### config.mk
export PLATFORM = asap7
export DESIGN_NAME = qif_spike_monitor
export DESIGN_NICKNAME = d
export VERILOG_FILES = /design/src/rtl/qif_pkg.sv /design/src/rtl/qif_isi_fifo.sv /design/src/rtl/qif_spike_monitor.sv
export SDC_FILE = /design/constraint.sdc
export NUM_CORES = 1
export LEC_CHECK = 0
export BUFFER_PORTS_ARGS = -buffer_cell BUFx2_ASAP7_75t_R
export CAP_MARGIN = 20
export CORE_MARGIN = 1.5
export CORE_UTILIZATION = 60
export CORNER = TC
export CTS_CLUSTER_DIAMETER = 50
export DETAILED_ROUTE_END_ITERATION = 7
export HOLD_SLACK_MARGIN = 15.0
export PLACE_DENSITY = 0.81
export SETUP_SLACK_MARGIN = 5.0
export SYNTH_ARGS = -nofsm -noshare
export SYNTH_HDL_FRONTEND = slang
export SYNTH_SLANG_ARGS = --single-unit
### constraint.sdc
# times in ps, capacitances in fF
create_clock -name clk -period 1180 [get_ports clk]
set_clock_uncertainty 5 [all_clocks]
set_input_delay 0 -clock clk [delete_from_list [all_inputs] [get_ports clk]]
set_output_delay 0 -clock clk [all_outputs]
set_load 2 [all_outputs]
### src/rtl/qif_pkg.sv
`default_nettype none
// ============================================================================
// Package     : qif_pkg
// Description : Default widths and a saturating-increment helper for the
//               QIF spike monitor.
// Revision    : 1.0 - initial release
// ============================================================================
package qif_pkg;

    localparam int ISI_W_DEF      = 16;
    localparam int CNT_W_DEF      = 8;
    localparam int WIN_W_DEF      = 16;
    localparam int FIFO_DEPTH_DEF = 4;

    // Increment, holding at the all-ones value of a WIDTH-bit field.
    function automatic logic [31:0] sat_inc(input logic [31:0] val, input int width);
        logic [31:0] max_v;
        max_v = (32'd1 << width) - 32'd1;
        return (val >= max_v) ? max_v : val + 32'd1;
    endfunction

endpackage
`default_nettype wire

### src/rtl/qif_isi_fifo.sv
`default_nettype none
// ============================================================================
// Module      : qif_isi_fifo
// Description : First-word-fall-through synchronous FIFO for ISI samples.
// Revision    : 1.0 - initial release
// ============================================================================
module qif_isi_fifo #(
    parameter int WIDTH = 16,
    parameter int DEPTH = 4
) (
    input  logic             clk,
    input  logic             rst_n,
    input  logic             push,
    input  logic [WIDTH-1:0] wdata,
    input  logic             pop,
    output logic             full,
    output logic             empty,
    output logic [WIDTH-1:0] rdata
);

    localparam int AW = (DEPTH > 1) ? $clog2(DEPTH) : 1;
    localparam logic [AW-1:0] c_ptr_one   = AW'(1);
    localparam logic [AW:0]   c_cnt_one   = (AW + 1)'(1);
    localparam logic [AW:0]   c_cnt_depth = (AW + 1)'(DEPTH);

    logic [WIDTH-1:0] mem_q [DEPTH];
    logic [WIDTH-1:0] mem_d [DEPTH];
    logic [AW-1:0]    wr_ptr_q, wr_ptr_d;
    logic [AW-1:0]    rd_ptr_q, rd_ptr_d;
    logic [AW:0]      count_q,  count_d;
    logic             w_pop;
    logic             w_push;

    assign full  = (count_q == c_cnt_depth);
    assign empty = (count_q == '0);
    assign rdata = mem_q[rd_ptr_q];

    // A pop frees a slot in the same cycle, so a push into a full FIFO is
    // still accepted when the head is leaving.
    assign w_pop  = pop & ~empty;
    assign w_push = push & (~full | w_pop);

    always_comb begin
        mem_d    = mem_q;
        wr_ptr_d = wr_ptr_q;
        rd_ptr_d = rd_ptr_q;
        count_d  = count_q;
        if (w_push) begin
            mem_d[wr_ptr_q] = wdata;
            wr_ptr_d        = wr_ptr_q + c_ptr_one;
        end
        if (w_pop) begin
            rd_ptr_d = rd_ptr_q + c_ptr_one;
        end
        if (w_push && !w_pop) begin
            count_d = count_q + c_cnt_one;
        end else if (!w_push && w_pop) begin
            count_d = count_q - c_cnt_one;
        end
    end

    always_ff @(posedge clk or negedge rst_n) begin
        if (!rst_n) begin
            mem_q    <= '{default: '0};
            wr_ptr_q <= '0;
            rd_ptr_q <= '0;
            count_q  <= '0;
        end else begin
            mem_q    <= mem_d;
            wr_ptr_q <= wr_ptr_d;
            rd_ptr_q <= rd_ptr_d;
            count_q  <= count_d;
        end
    end

endmodule
`default_nettype wire

### src/rtl/qif_spike_monitor.sv
`default_nettype none
// ============================================================================
// Module      : qif_spike_monitor
// Description : Spike edge detector, inter-spike-interval FIFO and windowed
//               spike-rate counter for the QIF neuron output.
// Revision    : 1.0 - initial release
// ============================================================================
module qif_spike_monitor
    import qif_pkg::*;
#(
    parameter int ISI_W      = ISI_W_DEF,
    parameter int CNT_W      = CNT_W_DEF,
    parameter int WIN_W      = WIN_W_DEF,
    parameter int FIFO_DEPTH = FIFO_DEPTH_DEF
) (
    input  logic             clk,
    input  logic             rst_n,
    input  logic             ena,
    input  logic             spike_in,
    input  logic [WIN_W-1:0] win_len,
    input  logic             clr_ovf,
    output logic             spike_edge,
    output logic [CNT_W-1:0] rate_out,
    output logic             rate_valid,
    output logic [ISI_W-1:0] isi_data,
    output logic             isi_valid,
    input  logic             isi_ready,
    output logic             overflow
);

    localparam logic [WIN_W-1:0] c_win_one = WIN_W'(1);
    localparam logic [ISI_W-1:0] c_isi_one = ISI_W'(1);

    logic             spike_q,      spike_d;
    logic             spike_edge_q, spike_edge_d;
    logic             armed_q,      armed_d;
    logic [ISI_W-1:0] isi_cnt_q,    isi_cnt_d;
    logic [WIN_W-1:0] win_lat_q,    win_lat_d;
    logic [WIN_W-1:0] win_cnt_q,    win_cnt_d;
    logic [CNT_W-1:0] spike_cnt_q,  spike_cnt_d;
    logic [CNT_W-1:0] rate_out_q,   rate_out_d;
    logic             rate_valid_q, rate_valid_d;
    logic             overflow_q,   overflow_d;

    logic             w_edge;
    logic             w_push;
    logic             w_full;
    logic             w_empty;
    logic             w_drop;
    logic             w_idle;
    logic             w_last;
    logic [CNT_W-1:0] w_spk_inc;

    assign w_edge = spike_in & ~spike_q & ena;
    assign w_push = w_edge & armed_q;
    // Full implies non-empty, so a ready consumer always frees the slot.
    assign w_drop = w_push & w_full & ~isi_ready;

    // Edge detector and ISI counter
    always_comb begin
        spike_d      = spike_in;
        spike_edge_d = w_edge;
        armed_d      = armed_q | w_edge;
        isi_cnt_d    = isi_cnt_q;
        if (w_edge) begin
            isi_cnt_d = c_isi_one;
        end else if (armed_q && ena) begin
            isi_cnt_d = ISI_W'(sat_inc(32'(isi_cnt_q), ISI_W));
        end
        overflow_d = w_drop | (overflow_q & ~clr_ovf);
    end

    // Window: win_lat == 0 means idle; win_len is sampled whenever a new
    // window is about to begin, including every idle cycle.
    assign w_idle    = (win_lat_q == '0);
    assign w_last    = ~w_idle & ena & (win_cnt_q == (win_lat_q - c_win_one));
    assign w_spk_inc = w_edge ? CNT_W'(sat_inc(32'(spike_cnt_q), CNT_W)) : spike_cnt_q;

    always_comb begin
        win_lat_d    = win_lat_q;
        win_cnt_d    = win_cnt_q;
        spike_cnt_d  = spike_cnt_q;
        rate_out_d   = rate_out_q;
        rate_valid_d = 1'b0;
        if (w_idle) begin
            win_lat_d   = win_len;
            win_cnt_d   = '0;
            spike_cnt_d = '0;
        end else if (w_last) begin
            rate_out_d   = w_spk_inc;
            rate_valid_d = 1'b1;
            spike_cnt_d  = '0;
            win_cnt_d    = '0;
            win_lat_d    = win_len;
        end else if (ena) begin
            win_cnt_d   = win_cnt_q + c_win_one;
            spike_cnt_d = w_spk_inc;
        end
    end

    always_ff @(posedge clk or negedge rst_n) begin
        if (!rst_n) begin
            spike_q      <= 1'b0;
            spike_edge_q <= 1'b0;
            armed_q      <= 1'b0;
            isi_cnt_q    <= '0;
            win_lat_q    <= '0;
            win_cnt_q    <= '0;
            spike_cnt_q  <= '0;
            rate_out_q   <= '0;
            rate_valid_q <= 1'b0;
            overflow_q   <= 1'b0;
        end else begin
            spike_q      <= spike_d;
            spike_edge_q <= spike_edge_d;
            armed_q      <= armed_d;
            isi_cnt_q    <= isi_cnt_d;
            win_lat_q    <= win_lat_d;
            win_cnt_q    <= win_cnt_d;
            spike_cnt_q  <= spike_cnt_d;
            rate_out_q   <= rate_out_d;
            rate_valid_q <= rate_valid_d;
            overflow_q   <= overflow_d;
        end
    end

    qif_isi_fifo #(
        .WIDTH (ISI_W),
        .DEPTH (FIFO_DEPTH)
    ) u_isi_fifo (
        .clk   (clk),
        .rst_n (rst_n),
        .push  (w_push),
        .wdata (isi_cnt_q),
        .pop   (isi_ready),
        .full  (w_full),
        .empty (w_empty),
        .rdata (isi_data)
    );

    assign spike_edge = spike_edge_q;
    assign rate_out   = rate_out_q;
    assign rate_valid = rate_valid_q;
    assign isi_valid  = ~w_empty;
    assign overflow   = overflow_q;

endmodule
`default_nettype wire

==> results of run 1 <==
-- routing by layer --
layer / up-vias / part of all wire
M7: - / 0
M6: 0 / 0
M5: 0 / 0.021
M4: 59 / 0.11
M3: 565 / 0.50
M2: 4675 / 0.37
M1: 3166 / -
-- critical path, cell delays in order (launching register included) --
cell	delay, ps
DFFASRHQNx1	78
AND4x2	73
AND3x1	38
XNOR2x2	37
OR5x1	41
OR5x1	80
BUFx3	57
NAND2x2	49
AO21x2	36
BUFx2	18
-- power by group --
group	internal, mW	switching, mW	leakage, nW
sequential	0.184	0.0418	24.2
combinational	0.126	0.101	64.8
clock	0.0846	0.0531	7.42
-- logic make-up (layout without fill, tap and decap cells) --
kind of cell | Yosys count | in the layout
simple gates | 276 | 276
xor+xnor | 31 | 31
compound gates | 220 | 220
other cells | 1 | 140
buf+inv | 148 | 299
flops | 140 | 140
-- sequential cells by signal, summed over array words and instances (netlist names), 2 cells and up --
register             flops
u_isi_fifo.mem_q        64
isi_cnt_q               16
win_cnt_q               16
win_lat_q               16
rate_out                 8
spike_cnt_q              8
u_isi_fifo.count_q       3
u_isi_fifo.rd_ptr_q      2
u_isi_fifo.wr_ptr_q      2
-- worst paths after layout --
kind | startpoint | slack, ps | end | depth (start not counted)
setup / recovery | win_lat_q[1]$_DFFE_PN0P_ | 641 | win_lat_q[8]$_DFFE_PN0P_ | 9
hold / removal | rst_n | 15 | win_lat_q[8]$_DFFE_PN0P_ | 7
setup reg to reg | win_lat_q[1]$_DFFE_PN0P_ | 641 | win_lat_q[8]$_DFFE_PN0P_ | 9
hold reg to reg | rate_out[6]$_DFFE_PN0P_ | 52 | rate_out[6]$_DFFE_PN0P_ | 1
max in group asynchronous | rst_n | 1085 | rate_out[0]$_DFFE_PN0P_ | 7
min in group clk | win_len[10] | 19 | win_lat_q[10]$_DFFE_PN0P_ | 7
-- per-stage QoR --
step | cell area (um^2) | utilization
2_1_floorplan | 121 | -
3_3_place_gp | 124 | 0.664
3_5_place_dp | 124 | 0.664
4_1_cts | 137 | 0.737
5_1_grt | 138 | 0.737
6_report | 138 | 0.737
-- repair_timing --
item                      CTS  global route
setup buffers               0             0
hold buffers              114             2
hold endpoints to repair  126             5
-- synth_stat cells --
| master | instances | area, um^2 |
|---|---|---|
| AND2x2 | 15 | 1.31 |
| AND2x4 | 3 | 0.437 |
| AND3x1 | 43 | 3.76 |
| AND3x2 | 7 | 0.714 |
| AND3x4 | 1 | 0.204 |
| AND4x1 | 11 | 1.12 |
| AND4x2 | 1 | 0.117 |
| AND5x1 | 4 | 0.467 |
| AO21x1 | 71 | 6.21 |
| AO21x2 | 9 | 0.919 |
| AO221x1 | 1 | 0.146 |
| AO22x1 | 8 | 1.05 |
| AO22x2 | 1 | 0.146 |
| AO32x1 | 3 | 0.350 |
| AOI211x1 | 2 | 0.350 |
| AOI21x1 | 15 | 1.75 |
| BUFx12f | 1 | 0.262 |
| BUFx2 | 41 | 2.99 |
| BUFx3 | 2 | 0.175 |
| BUFx4f | 1 | 0.117 |
| BUFx6f | 5 | 0.729 |
| DFFASRHQNx1 | 140 | 53.1 |
| INVx1 | 98 | 4.29 |
| NAND2x1 | 89 | 7.79 |
| NAND2x2 | 1 | 0.146 |
| NAND3x1 | 3 | 0.481 |
| NOR2x1 | 31 | 2.71 |
| NOR3x1 | 1 | 0.160 |
| OA211x2 | 20 | 2.33 |
| OA21x2 | 73 | 7.45 |
| OA221x2 | 1 | 0.233 |
| OAI21x1 | 15 | 1.75 |
| OAI22x1 | 1 | 0.146 |
| OR2x2 | 7 | 0.612 |
| OR3x1 | 36 | 3.15 |
| OR4x1 | 17 | 1.74 |
| OR5x1 | 6 | 0.700 |
| TIEHIx1 | 1 | 0.0437 |
| XNOR2x2 | 18 | 2.89 |
| XOR2x2 | 13 | 2.08 |
-- area by class of cell --
type | count | area [um^2]
Sequential cell | 140 | 53.1
Timing Repair Buffer | 170 | 12.6
Tap cell | 100 | 2.92
Clock inverter | 4 | 0.292
Multi-Input combinational cell | 527 | 53.4
Tie cell | 140 | 6.12
Clock buffer | 27 | 4.90
Inverter | 98 | 4.29
Fill cell | 954 | 49.0
==> results.md, run 1 <==
* GR Util M3 at 0.201
* Initial Utilization at 0.617
* Global-route wire length before repair at 3790 um
* CTS root buffer: BUFx4
* Routed wl M4 at between 200 and 300 um
* Initial drt markers at 288
* Vias in the first global route at around 7700
* Final WL at approximately 2300 um
* Worst slew pin tran at approximately 240 ps
* Vias per cell at approximately 7.0
* I/O Buffers at 49
* Leading cell type in the layout, fill and taps excluded: BUFx2
* Detailed placement HPWL at between 1000 and 1500 um
* Placer Congestion at ~0.57
* CTS clk-pin slew, worst paths at approximately 15 ps
* CP Data Required Time at approximately 1200 ps
* Total I/O pin count at 50
* Outcome: finished, final reports clean
* Final Setup Violations at 0
* Netlist cell types at 40
* Adder-Cell Fraction of Synth Area at 0
* P&R area growth vs syn at 19.6%
* Seq/Total Area, Yosys at 0.461
* DRC errors left at 0
* Worst setup EP type: flip-flop
* Startpoint types: flip-flop
* CP max FO at 22
* Leakage at around 96 nW
* Post-Synthesis Cell Area at 115 um^2
* Post-Syn Instances at slightly above 800
* Fin. Hold Viols at 0
* Clock sinks at 140
* GR Util M2 at 0.244
* CTS tree: done
* Synth Area per Inst at 0.141 um^2
* Power, Total at a little under 0.6 mW
* Largest family of logic cells by synthesized area: simple AND/OR/NAND/NOR gates
* Placement Rows at 50
* Fraction of layout cells with a size suffix above 1 at 0.335
* GRT Util Overall at 0.102
* Number of buffers created by CTS at 17
* Via count at roughly 8500
* FMAX at 1850 MHz
* Synth warn at 1
* Largest net degree at the start of global routing at 81
* M3 routed WL at 1150 um
* Post-synthesis simple-gate area fraction at 0.223
* M4 GRT Util at 0.0279
* RSZ-0062 raised after global routing: false
* Die Width at between 15 and 20 um
* Final nets at 1116
* Compound-Gate Fraction of Synth Area at 0.198
* P per Cell Area at ~4300 nW/um^2
* Seq cells post-synth at between 100 and 150
* Die height at about 17 um
* Post-route antenna net violation count at 0
* Most frequent cells in the layout: 166 x BUFx2, 140 x DFFASRHQNx1, 140 x TIEHIx1
* N_diodes at 0
* Worst Slack Setup Final at about 640 ps
* DIE AREA at approximately 280 um^2
* Setup TNS at 0 ps
* Post-synthesis xor/xnor area fraction at 0.0432
* Peak supply drop at ~0.0014 V
* Non-Filler Instances at ~1200
* Clock buffer depth at 2
* DR pass1 iterations at 5
* Clock latency on the worst-skew pair at 85 ps
* Cells after DPL at roughly 1100
* WL per Instance at approximately 1.9 um
* Wire length on M2 at ~860 um
* Hold_ws at 14.8 ps
* Most Crowded Layer GR: M2
* Core box area at ~190 um^2
* Max Cap Viol at 0
* Hold Crit Class: primary input to asynchronous set/reset pin
* Final Max Slew Viols at 0
* Grt ovf at 0
* Tcrit/Tclk final at 0.457
* CTS H-tree depth at 4
* Kind of critical path: flip-flop to flip-flop
* Setup WS pre-CTS at just under 700 ps
* Critical path arrival at 600 ps
* Tmin final at between 500 and 600 ps
* Relative slew margins at 0.247
No activity file was read; power rests on OpenSTA's default activity.
==> run 2: changes to the inputs <==
Settings changed: CORE_UTILIZATION 60 to 56, PLACE_DENSITY 0.81 to 0.79.
Clock period 1180 ps to 480 ps, I/O delays scaled along.
==> run 2 against run 1 <==
  * Setup slack worse by 610 ps
  * Largest power group unchanged
  * Critical path type unchanged
  * Power is 140% higher
  * Utilization fell by 4.7 points
  * Sequential power is 140% higher
  * Critical path depth fell by 1
  * Clock-buffer cell count is 4 lower
  * Sequential cell count stayed put
  * Worst hold slack improved by 3.9 ps
==> results.md, run 2 (synthesis gave the netlist of run 1 again) <==
* Die height at 17.3 um (+2.9%)
* CTS root buffer: BUFx4
* WL per Instance at 1.90 um (-0.75%)
* Relative slew margins at 0.446 (+0.199)
* P per Cell Area at 10400 nW/um^2 (+140%)
* Worst setup EP type: flip-flop
* CP Data Required Time at 550 ps (-690 ps)
* DR pass1 iterations at 3 (-2)
* P&R area growth vs syn at 20.6%
* CTS H-tree depth at 4 (unchanged)
* Fraction of layout cells with a size suffix above 1 at 0.344 (+0.00831)
* Outcome: finished, final reports clean
* Final WL at 2330 um (+0.73%)
* Placement Rows at 52 (+4.0%)
* Detailed placement HPWL at 1460 um (+0.33%)
* DIE AREA at 301 um^2 (+5.9%)
* Critical path arrival at 518 ps (-81 ps)
* Final Setup Violations at 0 (unchanged)
* Hold Crit Class: primary input to flip-flop
* CTS clk-pin slew, worst paths at 16 ps (+2 ps)
* Setup WS pre-CTS at 42.2 ps (-632 ps)
* CTS tree: done
* Die Width at 17.3 um (+2.9%)
* CP max FO at 15 (-32%)
* Final Max Slew Viols at 0 (unchanged)
* Reg with most FFs: u_isi_fifo.mem_q
* Core box area at 201 um^2 (+7.7%)
* I/O Buffers at 49 (unchanged)
* Global-route wire length before repair at 3770 um (-0.45%)
* Clock latency on the worst-skew pair at 85 ps (about the same)
* Max Cap Viol at 0 (unchanged)
* Cts hold-fix bufs at 117 (+2.6%)
* Final nets at 1129 (+1.2%)
* FMAX at 2230 MHz (+20%)
* Leading cell type in the layout, fill and taps excluded: BUFx2
* Vias in the first global route at 7751 (+0.052%)
* Placer Congestion at 0.558 (-2.3%)
* Worst Slack Setup Final at 31.9 ps (-609 ps)
* Tmin final at 448 ps (-91.1 ps)
* RSZ-0062 raised after global routing: false
* Largest net degree at the start of global routing at 88 (+8.6%)
* Via count at 8545 (+0.95%)
* Leakage at 98.1 nW (+1.8%)
* Number of buffers created by CTS at 17 (unchanged)
* Post-CTS setup buffers at 0 (unchanged)
* Largest register FFs at 64 (unchanged)
* DRC errors left at 0 (unchanged)
* Setup TNS at 0 ps (unchanged)
* Vias per cell at 6.98 (-0.54%)
* Kind of critical path: flip-flop to flip-flop
* GRT Util Overall at 0.0950 (-0.00656)
* Most frequent cells in the layout: 167 x BUFx2, 140 x DFFASRHQNx1, 140 x TIEHIx1
* Initial Utilization at 0.573 (-0.0439)
* N_diodes at 0 (unchanged)
* Grt ovf at 0 (unchanged)
* Startpoint types: flip-flop
* Total I/O pin count at 50 (unchanged)
* Worst slew pin tran at 177 ps (-63.6 ps)
* Clock sinks at 140 (unchanged)
* Peak supply drop at 0.00406 V (+190%)
* Clock buffer depth at 2 (unchanged)
* Initial drt markers at 221 (-23%)
* Fin. Hold Viols at 0 (unchanged)
* Tcrit/Tclk final at 0.934 (+0.477)
* Post-route antenna net violation count at 0 (unchanged)
[run 2: final cells by class]
| cell class | count | area (um^2) |
|---|---|---|
| inverter | 98 | 4.29 |
| clock inverter | 9 | 0.729 |
| clock buffer | 23 | 4.24 |
| timing repair buffer | 183 | 13.9 |
| tap | 104 | 3.03 |
| sequential | 140 | 53.1 |
| fill | 1022 | 62.1 |
| tie | 140 | 6.12 |
| multi-input combinational | 527 | 53.4 |
[run 2: per-stage QoR]
stage / hold slack, ps / instances / instance area, um^2 / power [mW] / utilization
detailed placement: 3.12 / 1074 / 125 / 1.10 / 0.623
CTS: 15.9 / 1223 / 139 / 1.44 / 0.690
floorplan: -26.2 / 955 / 121 / 1.00 / -
global placement: 3.13 / 1074 / 125 / 1.09 / 0.623
global route: 16.2 / 1224 / 139 / 1.49 / 0.691
finish: 18.8 / 1224 / 139 / 1.44 / 0.691
[run 2: routing by layer]
metal / track usage / wire, um / vias up
M5: 0.0221 / 46 / 0
M2: 0.211 / 813 / 4761
M7: 0 / 0 / -
M1: - / - / 3193
M6: 0 / 0 / 0
M3: 0.207 / 1240 / 542
M4: 0.0208 / 230 / 49
[run 2: critical path: stages (launching register included)]
cell and delay [ps]:
DFFASRHQNx1 71, AND4x2 70, AND3x1 38, XNOR2x2 37, OR5x1 41, OR5x1 69, BUFx3 44, AND3x1 28
AO32x1 30
[run 2: worst paths after layout]
path / to / startpoint / cells after the start / slack [ps]
max: spike_cnt_q[4]$_DFFE_PN0P_ / win_lat_q[0]$_DFFE_PN0P_ / 8 / 32
min: win_lat_q[8]$_DFFE_PN0P_ / win_len[8] / 7 / 19
max reg2reg: spike_cnt_q[4]$_DFFE_PN0P_ / win_lat_q[0]$_DFFE_PN0P_ / 8 / 32
min reg2reg: rate_out[0]$_DFFE_PN0P_ / rate_out[0]$_DFFE_PN0P_ / 1 / 52
max in group asynchronous: win_lat_q[4]$_DFFE_PN0P_ / rst_n / 7 / 375
min in group asynchronous: spike_cnt_q[0]$_DFFE_PN0P_ / rst_n / 7 / 25
[run 2: report_power, final]
part           internal (mW)  switching, mW
sequential             0.451         0.0906
combinational          0.313          0.259
clock                  0.187          0.139
==> run 3: changes to the inputs <==
Settings changed: ABC_AREA set to 1.
==> run 3 against run 2 <==
  * First-iteration DRC count is 36% lower
  * Final area up 5.7%
  * Register-to-register slack got worse by 13 ps
  * Clock-buffer cell count shrank 5
  * Worst hold slack worse by 7.7 ps
  * Critical path type unchanged
  * Critical endpoint is now win_lat_q[12]$_DFFE_PN0P_
  * Largest cell class unchanged
  * Largest power group unchanged
==> results.md, run 3 <==
* Most frequent cells in the layout: 175 x BUFx2, 140 x DFFASRHQNx1, 140 x TIEHIx1
* Yosys top cell area share at 0.443 (-0.0181)
* Max Cap Viol at 0 (unchanged)
* Vias in the first global route at 7758 (+0.090%)
* Psw at 0.519 mW (+6.4%)
* Vias per cell at 6.39 (-8.5%)
* Largest net degree at the start of global routing at 76 (-14%)
* RSZ-0062 raised after global routing: false
* Clock network power share at 0.215 (-0.011)
* Kind of critical path: flip-flop to flip-flop
* Placer Congestion at 0.533 (-4.4%)
* Commonest cells post-synth: 140 x DFFASRHQNx1, 133 x NAND2x1, 91 x INVx1
* Die height at 17.6 um (+1.7%)
* CP max FO at 38 (+23)
* DR pass1 iterations at 4 (+1)
* Hold Crit Class: primary input to asynchronous set/reset pin
* Seq/Total Area, Yosys at 0.443 (-0.0181)
* Largest register FFs at 64 (unchanged)
* Peak supply drop at 0.00392 V (-3.5%)
* Worst setup EP type: flip-flop
* CTS root buffer: BUFx4
* Global-route wire length before repair at 3700 um (-2.0%)
* Outcome: finished, final reports clean
* Die Width at 17.6 um (+1.7%)
* Register-to-register path setup slack at 19 ps (-13 ps)
* Setup WS pre-CTS at 51.7 ps (+9.52 ps)
* Cells after DPL at 1111 (+3.4%)
* Tmin final at 461 ps (+13.0 ps)
* Synth warn at 1 (unchanged)
* FMAX at 2170 MHz (-2.8%)
* Seq cells post-synth at 140 (unchanged)
* Non-Filler Instances at 1279 (+4.5%)
* Relative slew margins at 0.210 (-0.236)
* Via count at 8173 (-4.4%)
* Most common cell in the netlist: DFFASRHQNx1
* Synth Area per Inst at 0.143 um^2 (+1.3%)
* DRC errors left at 0 (unchanged)
* Placement Rows at 53 (+1.9%)
* Final WL at 2210 um (-5.4%)
* Number of buffers created by CTS at 17 (unchanged)
* Initial Utilization at 0.574 (+0.00128)
* GRT Util Overall at 0.0912 (-0.00389)
* Hold_ws at 11.1 ps (-7.71 ps)
* Worst Slack Setup Final at 18.9 ps (-13.0 ps)
* Post-route antenna net violation count at 0 (unchanged)
* Post-Synthesis Cell Area at 120 um^2 (+4.1%)
* CTS H-tree depth at 4 (unchanged)
* Detailed placement HPWL at 1400 um (-4.1%)
* Critical path arrival at 521 ps (+3 ps)
* P&R area growth vs syn at 22.4%
* Fraction of layout cells with a size suffix above 1 at 0.348 (+0.00408)
* Leakage at 110 nW (+13%)
* Tcrit/Tclk final at 0.961 (+0.0271)
* Post-Syn Instances at 838 (+2.7%)
* Core box area at 209 um^2 (+3.8%)
* Clock buffer depth at 2 (unchanged)
* Final instance area at 147 um^2 (+5.7%)
* CTS clk-pin slew, worst paths at 16 ps (about the same)
* Total I/O pin count at 50 (unchanged)
* Reg power frac at 0.369 (-0.008)
* Combinational Power Share at 0.416 (+0.019)
* Grt ovf at 0 (unchanged)
* Clock latency on the worst-skew pair at 84 ps (about the same)
* Yosys top cell by area: DFFASRHQNx1
* Post-synth ARST share at 1.00 (unchanged)
* Leading cell type in the layout, fill and taps excluded: BUFx2
* Synth top area cells: DFFASRHQNx1 44%, NAND2x1 9.7%, OA21x2 6.8%
* Most common flop cell mapped by yosys: DFFASRHQNx1
* P per Cell Area at 10200 nW/um^2 (-1.6%)
* N_diodes at 0 (unchanged)
* Clock sinks at 140 (unchanged)
* Fill count at 1048 (+2.5%)
* Reg with most FFs: u_isi_fifo.mem_q
* CP Data Required Time at 540 ps (-10 ps)
* Placed Area at 131 um^2 (+4.6%)
* Worst slew pin tran at 253 ps (+75.5 ps)
* I/O Buffers at 49 (unchanged)
* CTS tree: done
* Final Setup Violations at 0 (unchanged)
* Netlist cell types at 36 (-10%)
* Setup TNS at 0 ps (unchanged)
* Startpoint types: flip-flop
* Final nets at 1182 (+4.7%)
* Initial drt markers at 141 (-36%)
* WL per Instance at 1.72 um (-9.5%)
* Switch share at 0.347 (+0.00775)
* Int Pwr at 0.978 mW (+2.8%)
* Final Max Slew Viols at 0 (unchanged)
* Fin. Hold Viols at 0 (unchanged)
* DIE AREA at 311 um^2 (+3.4%)
run 3: changes by cell type in the layout (fill, tap and decap cells not counted), moves of 20 or more:
cell / previous run / this run
NAND2x1: 89 / 131
NOR2x1: 31 / 72
OR3x1: 36 / 4
AND3x1: 43 / 17
OA211x2: 20 / 0
run 3: cell families (layout without fill, tap and decap cells):
group	Yosys count	in the layout	synth area share
and+or+nand+nor	316	316	0.267
AOI/OAI and AO/OA	224	224	0.190
DFF	140	140	0.443
buffers and inverters	126	322	0.0576
xor gates and xnor gates	31	31	0.0415
other	1	140	0.000365
run 3: final cells by class:
cell class	count	area, um^2	share of cell area
clock inverter	14	1.97	0.0134
inverter	95	4.26	0.0290
multi-input combinational	571	59.9	0.408
clock buffer	18	3.54	0.0242
sequential	140	53.1	0.362
timing repair buffer	195	14.7	0.100
tap	106	3.09	0.0211
tie	140	6.12	0.0417
run 3: worst max-delay path, stage by stage (launching register included):
cell         delay, ps
DFFASRHQNx1         80
NAND2x2             36
NOR2x1              33
NAND2x2             29
NOR3x1              23
NAND2x1             25
AOI21x1             18
NAND2x1             18
NOR2x1              17
AOI21x1             20
BUFx6f              36
NOR2x1              22
BUFx2               25
NOR2x1              11
BUFx2               18
run 3: routing by layer:
metal	vias up	global-route usage	wire [um]
M1	3210	-	-
M2	4544	0.201	807
M3	369	0.200	1200
M4	50	0.0189	155
M5	0	0.0219	46
M6	0	0	0
M7	-	0	0
run 3: worst paths after layout:
check,cells past startpoint,from,end
max in group asynchronous,8,rst_n,win_lat_q[14]$_DFFE_PN0P_
max,14,win_lat_q[9]$_DFFE_PN0P_,win_lat_q[12]$_DFFE_PN0P_
max reg2reg,14,win_lat_q[9]$_DFFE_PN0P_,win_lat_q[12]$_DFFE_PN0P_
min,7,rst_n,isi_cnt_q[2]$_DFFE_PN0P_
min reg2reg,1,isi_cnt_q[9]$_DFFE_PN0P_,isi_cnt_q[9]$_DFFE_PN0P_
min in group clk,7,spike_in,spike_q$_DFF_PN0_
run 3: stage by stage:
step	power [mW]	utilization
3_3_place_gp	1.16	0.627
3_5_place_dp	1.16	0.627
4_1_cts	1.50	0.699
6_report	1.50	0.703
5_1_grt	1.55	0.703
2_1_floorplan	1.07	-
run 3: what timing repair did:
item                                   4_1_cts  5_1_grt
hold buffers                               128        0
endpoints found under the hold margin      118        0
setup buffers                                0        8
setup endpoints to repair                    0       10
run 3: power groups by stage:
stage / clock (mW) / sequential [mW] / combinational, mW
after floorplan: 0 / 0.549 / 0.520
after global placement: 0 / 0.557 / 0.601
after detailed placement: 0 / 0.559 / 0.606
after CTS: 0.325 / 0.552 / 0.625
after global routing: 0.336 / 0.559 / 0.657
final: 0.322 / 0.552 / 0.622
